$ cat config.mk
export PLATFORM = asap7
export DESIGN_NAME = sprite_mover
export DESIGN_NICKNAME = d
export VERILOG_FILES = /design/src/rtl/sprite_mover.sv
export SDC_FILE = /design/constraint.sdc
export NUM_CORES = 1
export LEC_CHECK = 0
export BUFFER_PORTS_ARGS = -buffer_cell BUFx4_ASAP7_75t_R
export CORE_ASPECT_RATIO = 0.8
export CORE_MARGIN = 3
export CORE_UTILIZATION = 58
export CORNER = BC
export CTS_CLUSTER_DIAMETER = 20
export DETAILED_ROUTE_END_ITERATION = 10
export PLACE_DENSITY_LB_ADDON = 0.3
export SLEW_MARGIN = 20
export SYNTH_ARGS = -nofsm -noshare
export SYNTH_HDL_FRONTEND = slang
export SYNTH_SLANG_ARGS = --single-unit
$ cat constraint.sdc
# times in ps, capacitances in fF
create_clock -name CLK -period 330 [get_ports CLK]
set_clock_uncertainty 10 [all_clocks]
set_input_delay 49.5 -clock CLK [delete_from_list [all_inputs] [get_ports CLK]]
set_output_delay 49.5 -clock CLK [all_outputs]
set_load 3 [all_outputs]
$ cat src/rtl/sprite_mover.sv
// Bouncing-box sprite: per-frame motion controller with edge clamping and a
// one-pixel-latency renderer that paints the box over a flat background.
module sprite_mover #(
  parameter int unsigned H_DISPLAY = 640,
  parameter int unsigned V_DISPLAY = 480,
  parameter int unsigned BOX_W     = 32,
  parameter int unsigned BOX_H     = 32,
  parameter logic [11:0] FG_RGB    = 12'hF00,
  parameter logic [11:0] BG_RGB    = 12'hFFF
) (
  input  logic       CLK,
  input  logic       RST,
  input  logic       PIX_EN,
  input  logic       FRAME_START,
  input  logic       DE,
  input  logic [9:0] X,
  input  logic [9:0] Y,
  input  logic [2:0] SPEED,
  input  logic       PAUSE,
  output logic [3:0] VGA_R,
  output logic [3:0] VGA_G,
  output logic [3:0] VGA_B,
  output logic       DE_OUT,
  output logic [9:0] BOX_X,
  output logic [9:0] BOX_Y,
  output logic       HIT
);

  localparam int unsigned CW      = 11;
  localparam logic [CW-1:0] X_MAX = CW'(H_DISPLAY - BOX_W);
  localparam logic [CW-1:0] Y_MAX = CW'(V_DISPLAY - BOX_H);
  localparam logic [CW-1:0] BW    = CW'(BOX_W);
  localparam logic [CW-1:0] BH    = CW'(BOX_H);

  typedef enum logic [1:0] {
    S_IDLE   = 2'd0,
    S_RUN    = 2'd1,
    S_PAUSED = 2'd2
  } state_t;

  state_t        r_state;
  logic [9:0]    r_box_x;
  logic [9:0]    r_box_y;
  logic          r_dir_x;   // 0 = moving positive, 1 = moving negative
  logic          r_dir_y;
  logic          r_hit;
  logic [11:0]   r_rgb;
  logic          r_de_out;

  logic          w_strobe;
  logic          w_move;
  logic [CW-1:0] w_step;
  logic [CW-1:0] w_x_res;
  logic [CW-1:0] w_y_res;
  logic          w_inside;

  // One axis step: returns {bounce, new_position}; 11-bit math never wraps.
  function automatic logic [CW-1:0] axis_step(input logic [9:0]    pos,
                                               input logic          dir,
                                               input logic [CW-1:0] step,
                                               input logic [CW-1:0] lim);
    logic [CW-1:0] sum;
    logic [CW-1:0] res;
    sum = {1'b0, pos} + step;
    res = {1'b0, pos};
    if (!dir) begin
      if (sum >= lim) res = {1'b1, lim[9:0]};
      else            res = {1'b0, sum[9:0]};
    end else if ({1'b0, pos} <= step) begin
      res = {1'b1, 10'd0};
    end else begin
      res = {1'b0, pos - step[9:0]};
    end
    return res;
  endfunction

  always_comb begin
    w_strobe = FRAME_START & PIX_EN;
    w_step   = {8'd0, SPEED};
    // SPEED=0 is a true no-op so a parked box never bounces in place
    w_move   = w_strobe & ~PAUSE & (SPEED != 3'd0) &
               ((r_state == S_RUN) | (r_state == S_PAUSED));
    w_x_res  = axis_step(r_box_x, r_dir_x, w_step, X_MAX);
    w_y_res  = axis_step(r_box_y, r_dir_y, w_step, Y_MAX);
    w_inside = ({1'b0, X} >= {1'b0, r_box_x}) &&
               ({1'b0, X} <  ({1'b0, r_box_x} + BW)) &&
               ({1'b0, Y} >= {1'b0, r_box_y}) &&
               ({1'b0, Y} <  ({1'b0, r_box_y} + BH));
  end

  // Motion FSM: state, position and direction only change on frame strobes.
  always_ff @(posedge CLK) begin
    if (RST) begin
      r_state <= S_IDLE;
      r_box_x <= 10'd0;
      r_box_y <= 10'd0;
      r_dir_x <= 1'b0;
      r_dir_y <= 1'b0;
      r_hit   <= 1'b0;
    end else begin
      r_hit <= 1'b0;
      if (w_strobe) begin
        case (r_state)
          S_IDLE:   r_state <= S_RUN;
          S_RUN:    if (PAUSE)  r_state <= S_PAUSED;
          S_PAUSED: if (!PAUSE) r_state <= S_RUN;
          default:  r_state <= S_IDLE;
        endcase
      end
      if (w_move) begin
        r_box_x <= w_x_res[9:0];
        r_box_y <= w_y_res[9:0];
        r_dir_x <= r_dir_x ^ w_x_res[10];
        r_dir_y <= r_dir_y ^ w_y_res[10];
        r_hit   <= w_x_res[10] | w_y_res[10];
      end
    end
  end

  // Renderer: one register stage, advanced on the pixel enable only.
  always_ff @(posedge CLK) begin
    if (RST) begin
      r_rgb    <= 12'h000;
      r_de_out <= 1'b0;
    end else if (PIX_EN) begin
      r_de_out <= DE;
      if (!DE)          r_rgb <= 12'h000;
      else if (w_inside) r_rgb <= FG_RGB;
      else              r_rgb <= BG_RGB;
    end
  end

  assign VGA_R  = r_rgb[11:8];
  assign VGA_G  = r_rgb[7:4];
  assign VGA_B  = r_rgb[3:0];
  assign DE_OUT = r_de_out;
  assign BOX_X  = r_box_x;
  assign BOX_Y  = r_box_y;
  assign HIT    = r_hit;

endmodule

==> load_flow_metrics.sql, run 1 <==
INSERT INTO impl_metrics (metric_group, metric, value, unit) VALUES
('die', 'design.die.area', '217.7', 'µm²'),
('run', 'drv.max_cap_violation_count', '0', ''),
('sta', 'final_hold_vio_count', '0', ''),
('final_layout', 'post_route_cells_drive_above_1_share', '45.19', '%'),
('clock_network', 'htreeDepth', '1', ''),
('setup_path', 'worst-path-max-fanout', '9', ''),
('yosys', 'mappedNetlistNets', '418', ''),
('setup_path', 'crit_path_start_kind', 'flop', ''),
('final_layout', 'final-instance-count-excl-fill', '472', ''),
('yosys', 'ys_seq_elements', '27', ''),
('yosys', 'synth.avg_cell_area', '0.1161', 'µm²'),
('sta', 'timing.hold.ws', '18.06', 'ps'),
('die', 'die_width', '15.76', 'µm'),
('grt', 'first_global_vias', '3345', ''),
('route', 'm4RoutedLength', '151', 'µm'),
('placed_design', 'io_buffer_count', '62', ''),
('route', 'wirelength', '1058', 'µm'),
('power_and_ir_drop', 'pwr_density_cell', '5490', 'mW/mm²'),
('yosys', 'post_synth_and_or_nand_nor_area_fraction', '22.49', '%'),
('grt', 'largest_net_degree_at_the_start_of_global_routing', '24', ''),
('route', 'post_drt_via_cell_ratio', '7.627', ''),
('route', 'total_via_count_after_detailed_routing', '3600', ''),
('final_layout', 'design.final.nets', '454', ''),
('final_layout', 'most_frequent_standard_cell_in_the_layout_excluding_fill_and_tap_cells', 'BUFx4_ASAP7_75t_R', ''),
('yosys', 'ys_dominant_reg_cell', 'DFFHQNx1_ASAP7_75t_R', ''),
('setup_path', 'timing.critical_path.arrival', '331', 'ps'),
('clock_network', 'cts-root-to-sink-buffers', '2', ''),
('clock_network', 'cts-root-buf', 'BUFx2_ASAP7_75t_R', ''),
('route', 'drcViolationCount', '0', ''),
('route', 'route.antenna.remaining_nets', '0', ''),
('placed_design', 'dp_cells', '468', ''),
('sta', 'max_clock_freq', '3340', 'MHz'),
('power_and_ir_drop', 'leakagePower', '35.47', 'nW'),
('route', 'wl_m3', '462', 'µm'),
('yosys', 'synth_compound_area_share', '32.38', '%'),
('grt', 'grt_first_pass_wirelength', '1647', 'µm'),
('setup_path', 'setup.worst_path.class', 'reg2reg', ''),
('yosys', 'synth_xor_xnor_area_share', '8.704', '%'),
('placed_design', 'hpwlAfterDp', '846.2', 'µm'),
('sta', 'grt_setup_unrepaired', 'false', ''),
('clock_network', 'insertion_delay', '39', 'ps'),
('clock_network', 'hold_buffers', '0', ''),
('sta', 'setup_viol_count_final', '0', ''),
('final_layout', 'antenna-diode-count', '0', ''),
('die', 'floorplan.io_pins', '63', ''),
('sta', 'slew_viol_final', '0', ''),
('clock_network', 'tritoncts', 'built', ''),
('clock_network', 'clk_pin_slew_worst_paths', '36', 'ps'),
('die', 'floorplan.initialDensity', '60.18', '%'),
('sta', 'fin_crit_share', '90.72', '%'),
('route', 'final_routed_wire_length_divided_by_cell_count', '2.242', 'µm'),
('yosys', 'synth-seq-area-share', '17.80', '%'),
('grt', 'grt.total_usage', '5.628', '%'),
('setup_path', 'crit_path_end_kind', 'flop', ''),
('die', 'placeableCoreArea', '73.48', 'µm²'),
('yosys', 'synth-adder-area-share', '6.660', '%'),
('clock_network', 'numCtsBuffers', '3', ''),
('route', 'detail_route.wirelength.m2', '406', 'µm'),
('final_layout', 'most_frequent_cells_in_the_layout', 'BUFx4_ASAP7_75t_R, INVx1_ASAP7_75t_R, DFFHQNx1_ASAP7_75t_R', ''),
('clock_network', 'cts.repair.resized', '0', ''),
('die', 'site_rows', '28', ''),
('sta', 'shortest_clock_period_the_worst_path_allows_after_layout', '299.4', 'ps'),
('die', 'dieHeight', '13.81', 'µm'),
('yosys', 'syn_area', '44.22', 'µm²'),
('yosys', 'asyncSetResetFlopFracSynth', '0', '%'),
('yosys', 'synth_comb_area_leader', 'compound AO/OA/AOI/OAI gates', ''),
('route', 'drt_pass1_iterations', '4', ''),
('sta', 'tightest_slew', '102.6', 'ps'),
('final_layout', 'flow.area_growth_from_synthesis', '12.79', '%'),
('route', 'drt_first_iter_violations', '106', ''),
('clock_network', 'number_of_sinks_driven_by_the_clock_tree', '27', ''),
('yosys', 'synth_cell_types', '45', ''),
('setup_path', 'critPathRequiredTime', '361', 'ps'),
('power_and_ir_drop', 'vdd_ir_drop_max', '2.021', 'mV'),
('yosys', 'synth-warning-count', '1', ''),
('sta', 'worst_slew_margin_rel', '67.93', '%'),
('worst_hold_path', 'worstHoldPathType', 'in2reg', ''),
('clock_network', 'post_cts_setup_buffers', '0', ''),
('grt', 'grt_overflow_total', '0', ''),
('run_status', 'outcome', 'finished clean', ''),
('sta', 'final.setup.tns', '0', 'ps'),
('placed_design', 'gpl.final_weighted_congestion', '0.5681', ''),
('yosys', 'synthCells', '381', '');
==> synthesized netlist by cell type, types with 2 or more instances <==
cell | instances | share of area [%]
INVx2_ASAP7_75t_R | 2 | 0.26
AND3x1_ASAP7_75t_R | 10 | 2.0
OA21x2_ASAP7_75t_R | 23 | 5.3
DFFHQNx1_ASAP7_75t_R | 27 | 18
OR3x1_ASAP7_75t_R | 17 | 3.4
MAJx2_ASAP7_75t_R | 10 | 3.0
NOR3x1_ASAP7_75t_R | 2 | 0.73
BUFx2_ASAP7_75t_R | 28 | 4.6
AO221x2_ASAP7_75t_R | 3 | 1.1
XOR2x2_ASAP7_75t_R | 13 | 4.7
NAND2x1_ASAP7_75t_R | 17 | 3.4
AND4x1_ASAP7_75t_R | 11 | 2.5
AO21x1_ASAP7_75t_R | 24 | 4.7
BUFx6f_ASAP7_75t_R | 3 | 0.99
OA33x2_ASAP7_75t_R | 2 | 0.66
AOI211x1_ASAP7_75t_R | 2 | 0.79
OR2x2_ASAP7_75t_R | 11 | 2.2
NOR2x1_ASAP7_75t_R | 14 | 2.8
OA211x2_ASAP7_75t_R | 15 | 4.0
AO221x1_ASAP7_75t_R | 11 | 3.6
OAI21x1_ASAP7_75t_R | 6 | 1.6
FAx1_ASAP7_75t_R | 8 | 3.7
INVx1_ASAP7_75t_R | 47 | 4.6
AND2x2_ASAP7_75t_R | 13 | 2.6
AO211x2_ASAP7_75t_R | 2 | 1.1
BUFx4f_ASAP7_75t_R | 4 | 1.1
AO22x1_ASAP7_75t_R | 7 | 2.1
XNOR2x2_ASAP7_75t_R | 11 | 4.0
OA31x2_ASAP7_75t_R | 2 | 0.99
AOI21x1_ASAP7_75t_R | 8 | 2.1
AO32x1_ASAP7_75t_R | 8 | 2.1
OR4x1_ASAP7_75t_R | 6 | 1.4
BUFx3_ASAP7_75t_R | 2 | 0.40
==> kinds of logic (layout without fill, tap and decap cells) <==
| family | count (synthesis) | after routing |
|---|---|---|
| and+or+nand+nor | 107 | 107 |
| DFF | 27 | 27 |
| adders and majority gates | 18 | 18 |
| xor gates and xnor gates | 24 | 24 |
| buffers and inverters | 86 | 121 |
| AOI/OAI and AO/OA | 119 | 119 |
==> worst max-delay path: stages (launching register included) <==
cell	delay, ps
DFFHQNx1_ASAP7_75t_R	53
INVx1_ASAP7_75t_R	20
FAx1_ASAP7_75t_R	18
INVx1_ASAP7_75t_R	13
FAx1_ASAP7_75t_R	19
OR3x2_ASAP7_75t_R	36
INVx2_ASAP7_75t_R	8
AO21x2_ASAP7_75t_R	17
AOI211x1_ASAP7_75t_R	38
AO32x1_ASAP7_75t_R	36
AO22x2_ASAP7_75t_R	20
AND2x4_ASAP7_75t_R	13
==> power breakdown <==
group | switching [W] | internal [W] | leakage, nW | total [W]
logic | 0.0000406 | 0.0000483 | 30.9 | 0.0000889
registers | 0.00000317 | 0.000125 | 4.44 | 0.000128
clock network | 0.0000402 | 0.0000164 | 0.174 | 0.0000566
total | 0.0000839 | 0.000190 | 35.5 | 0.000274
==> worst paths after layout <==
kind	from	end	slack, ps	depth (start not counted)
max	BOX_Y[1]	BOX_Y[5]	31	11
min	RST	BOX_X[6]	18	2
max reg2reg	BOX_Y[1]	BOX_Y[5]	31	11
min reg2reg	r_rgb[10]	r_rgb[10]	40	2
==> metrics by stage <==
stage / util (%) / cell area (µm²) / setup slack, ps / power (W)
after floorplan: - / 44.22 / 24.47 / 0.0001939
after global placement: 67.48 / 49.59 / 15.26 / 0.0002210
after detailed placement: 67.48 / 49.59 / 12.98 / 0.0002222
after CTS: 67.88 / 49.88 / 29.65 / 0.0002749
after global routing: 67.88 / 49.88 / 18.05 / 0.0002810
final: 67.88 / 49.88 / 30.62 / 0.0002739
==> metal layers <==
metal / global-route usage (%) / part of all wire (%) / up-vias
M3: 10.22 / 44 / 255
M1: - / - / 1399
M4: 2.507 / 14 / 33
M6: 0 / 0 / 0
M2: 13.17 / 38 / 1913
M5: 1.487 / 3.6 / 0
M7: 0 / 0 / -
==> flip-flops by register name, indices dropped and copies added (netlist names) <==
name     flops
r_rgb        2
BOX_Y       10
BOX_X       10
r_state      2
HIT          1
r_dir_x      1
r_dir_y      1
==> cell type report <==
type                       instances  area [µm²]
multi-input combinational        268       31.06
clock buffer                       4      0.2916
timing repair buffer              68       6.853
sequential                        27       7.873
inverter                          49       2.172
fill                             416       23.61
tap                               56       1.633
Power figures use the tool's default switching activity.
==> run 2: changes to the inputs <==
Settings changed: CTS_CLUSTER_SIZE from default to 12, PLACE_DENSITY from default to 0.84, PLACE_DENSITY_LB_ADDON 0.3 to default, RECOVER_POWER from default to 25.
==> run 2 against run 1 <==
  * Register-to-register slack got worse by 16 ps
  * Maximum frequency fell by 5.0%
  * Utilization fell by 0.30 points
  * Clock-buffer cell count did not move
==> load_flow_metrics.sql, run 2 (synthesis gave the netlist of run 1 again) <==
INSERT INTO impl_metrics (metric_group, metric, value, unit) VALUES
('setup_path', 'r2r_end', 'BOX_Y[5]', ''),
('setup_path', 'critPathRequiredTime', '363', 'ps'),
('setup_path', 'crit_path_end_kind', 'flop', ''),
('grt', 'first_global_vias', '3274', ''),
('final_layout', 'fill_cells', '420', ''),
('setup_path', 'setup.worst_path.class', 'reg2reg', ''),
('grt', 'grt.total_usage', '5.515', '%'),
('grt', 'grt_first_pass_wirelength', '1604', 'µm'),
('clock_network', 'tritoncts', 'built', ''),
('setup_path', 'timing.critical_path.arrival', '349', 'ps'),
('final_layout', 'design.final.nets', '450', ''),
('clock_network', 'hold_buffers', '0', ''),
('final_layout', 'antenna-diode-count', '0', ''),
('sta', 'worst_slew_margin_rel', '67.64', '%'),
('setup_path', 'crit_path_max_incr_delay', '54', 'ps'),
('die', 'design.die.area', '217.7', 'µm²'),
('placed_design', 'dp_cells', '464', ''),
('run_status', 'outcome', 'finished clean', ''),
('sta', 'max_clock_freq', '3173', 'MHz'),
('final_layout', 'final_core_util', '67.58', '%'),
('die', 'dieHeight', '13.81', 'µm'),
('sta', 'grt_setup_unrepaired', 'false', ''),
('clock_network', 'post_cts_setup_buffers', '0', ''),
('final_layout', 'most_frequent_cells_in_the_layout', 'BUFx4_ASAP7_75t_R, INVx1_ASAP7_75t_R, DFFHQNx1_ASAP7_75t_R', ''),
('sta', 'shortest_clock_period_the_worst_path_allows_after_layout', '315.2', 'ps'),
('placed_design', 'dpl_worst_slack', '8.051', 'ps'),
('route', 'drt_pass1_iterations', '4', ''),
('clock_network', 'cts.repair.resized', '0', ''),
('placed_design', 'gpl.final_weighted_congestion', '0.5626', ''),
('placed_design', 'hpwlAfterDp', '832.5', 'µm'),
('setup_path', 'r2r-start', 'BOX_Y[1]', ''),
('sta', 'final.setup.worst_slack', '14.82', 'ps'),
('setup_path', 'reg2reg_slack', '15', 'ps'),
('setup_path', 'crit_path_start_kind', 'flop', ''),
('setup_path', 'crit_end', 'BOX_Y[5]', ''),
('placed_design', 'io_buffer_count', '62', ''),
('run', 'drv.max_cap_violation_count', '0', ''),
('clock_network', 'cts-root-buf', 'BUFx2_ASAP7_75t_R', ''),
('route', 'post_drt_via_cell_ratio', '7.688', ''),
('setup_path', 'crit_path_top_delay_cell', 'DFFHQNx1_ASAP7_75t_R', ''),
('final_layout', 'post_route_cells_drive_above_1_share', '44.66', '%'),
('clock_network', 'numCtsBuffers', '3', ''),
('setup_path', 'worstSetupStartpoint', 'BOX_Y[1]', ''),
('sta', 'slew_viol_final', '0', ''),
('final_layout', 'most_frequent_standard_cell_in_the_layout_excluding_fill_and_tap_cells', 'BUFx4_ASAP7_75t_R', ''),
('clock_network', 'insertion_delay', '40', 'ps'),
('setup_path', 'worst_path_cell_chain', 'INVx1 > FAx1 > INVx1 > FAx1 > OR3x2 > INVx2 > AO21x2 > AOI211x1 > AO32x1 > AO22x2 > AND2x4', ''),
('clock_network', 'cts-root-to-sink-buffers', '2', ''),
('final_layout', 'flow.area_growth_from_synthesis', '12.30', '%'),
('clock_network', 'clk_pin_slew_worst_paths', '37', 'ps'),
('sta', 'tightest_slew', '103.5', 'ps'),
('setup_path', 'worst-path-max-fanout', '9', ''),
('worst_hold_path', 'worstHoldPathType', 'in2reg', ''),
('die', 'site_rows', '28', ''),
('power_and_ir_drop', 'pwr_density_cell', '5830', 'mW/mm²'),
('die', 'floorplan.io_pins', '63', ''),
('die', 'die_width', '15.76', 'µm'),
('sta', 'fin_crit_share', '95.51', '%'),
('route', 'wirelength', '1033', 'µm'),
('sta', 'final.setup.tns', '0', 'ps'),
('route', 'drt_first_iter_violations', '113', ''),
('power_and_ir_drop', 'leakagePower', '35.16', 'nW'),
('sta', 'setup_viol_count_final', '0', ''),
('grt', 'grt_overflow_total', '0', ''),
('route', 'drcViolationCount', '0', ''),
('route', 'final_routed_wire_length_divided_by_cell_count', '2.207', 'µm'),
('route', 'total_via_count_after_detailed_routing', '3598', ''),
('final_layout', 'final-instance-count-excl-fill', '468', ''),
('sta', 'final_hold_vio_count', '0', ''),
('grt', 'largest_net_degree_at_the_start_of_global_routing', '24', ''),
('die', 'floorplan.initialDensity', '60.18', '%'),
('worst_hold_path', 'worstHoldPathCells', '2', ''),
('power_and_ir_drop', 'vdd_ir_drop_max', '2.356', 'mV'),
('clock_network', 'number_of_sinks_driven_by_the_clock_tree', '27', ''),
('setup_path', 'reg2regPathDepth', '11', ''),
('route', 'route.antenna.remaining_nets', '0', ''),
('die', 'placeableCoreArea', '73.48', 'µm²'),
('clock_network', 'htreeDepth', '1', '');
-- run 2: worst min path at each step --
| stage | start | to | slack [ps] |
|---|---|---|---|
| 4_1_cts | RST | r_state[1] | 16 |
| 3_3_place_gp | r_rgb[10] | r_rgb[10] | 37 |
| 5_1_grt | RST | r_state[1] | 19 |
| 6_report | RST | r_state[1] | 20 |
| 3_5_place_dp | r_rgb[10] | r_rgb[10] | 40 |
| 2_1_floorplan | r_rgb[10] | r_rgb[10] | 36 |
-- run 2: layout make-up --
| type | count | area, µm² | share of cell area, % |
|---|---|---|---|
| multi-input combinational | 268 | 31.06 | 62.54 |
| sequential | 27 | 7.873 | 15.85 |
| timing repair buffer | 64 | 6.474 | 13.04 |
| inverter | 49 | 2.172 | 4.375 |
| tap | 56 | 1.633 | 3.288 |
| clock buffer | 4 | 0.4520 | 0.9102 |
-- run 2: per-layer routing --
layer  GRT usage [%]  routed length [µm]
M7                 0                   0
M6                 0                   0
M5             1.723                  51
M4             2.471                 139
M3             10.16                 462
M2             12.49                 381
-- run 2: power breakdown --
group	internal, W	switching [W]	leakage [nW]
clock network	0.0000332	0.0000399	0.359
logic	0.0000475	0.0000401	30.4
registers	0.000125	0.00000347	4.44
-- run 2: critical path: cells and delay by family (launching register included) --
kind / cells / cell delay (ps)
compound gates: 4 / 111
flops: 1 / 54
buf+inv: 3 / 52
simple gates: 2 / 49
fa+ha+maj: 2 / 42
-- run 2: metrics by stage --
step	hold WS (ps)	total power, W	area, µm²
floorplan	35.96	0.0001939	44.22
global placement	37.15	0.0002202	49.24
detailed placement	39.68	0.0002215	49.24
CTS	16.27	0.0002906	49.69
global route	19.43	0.0002973	49.66
finish	19.63	0.0002895	49.66
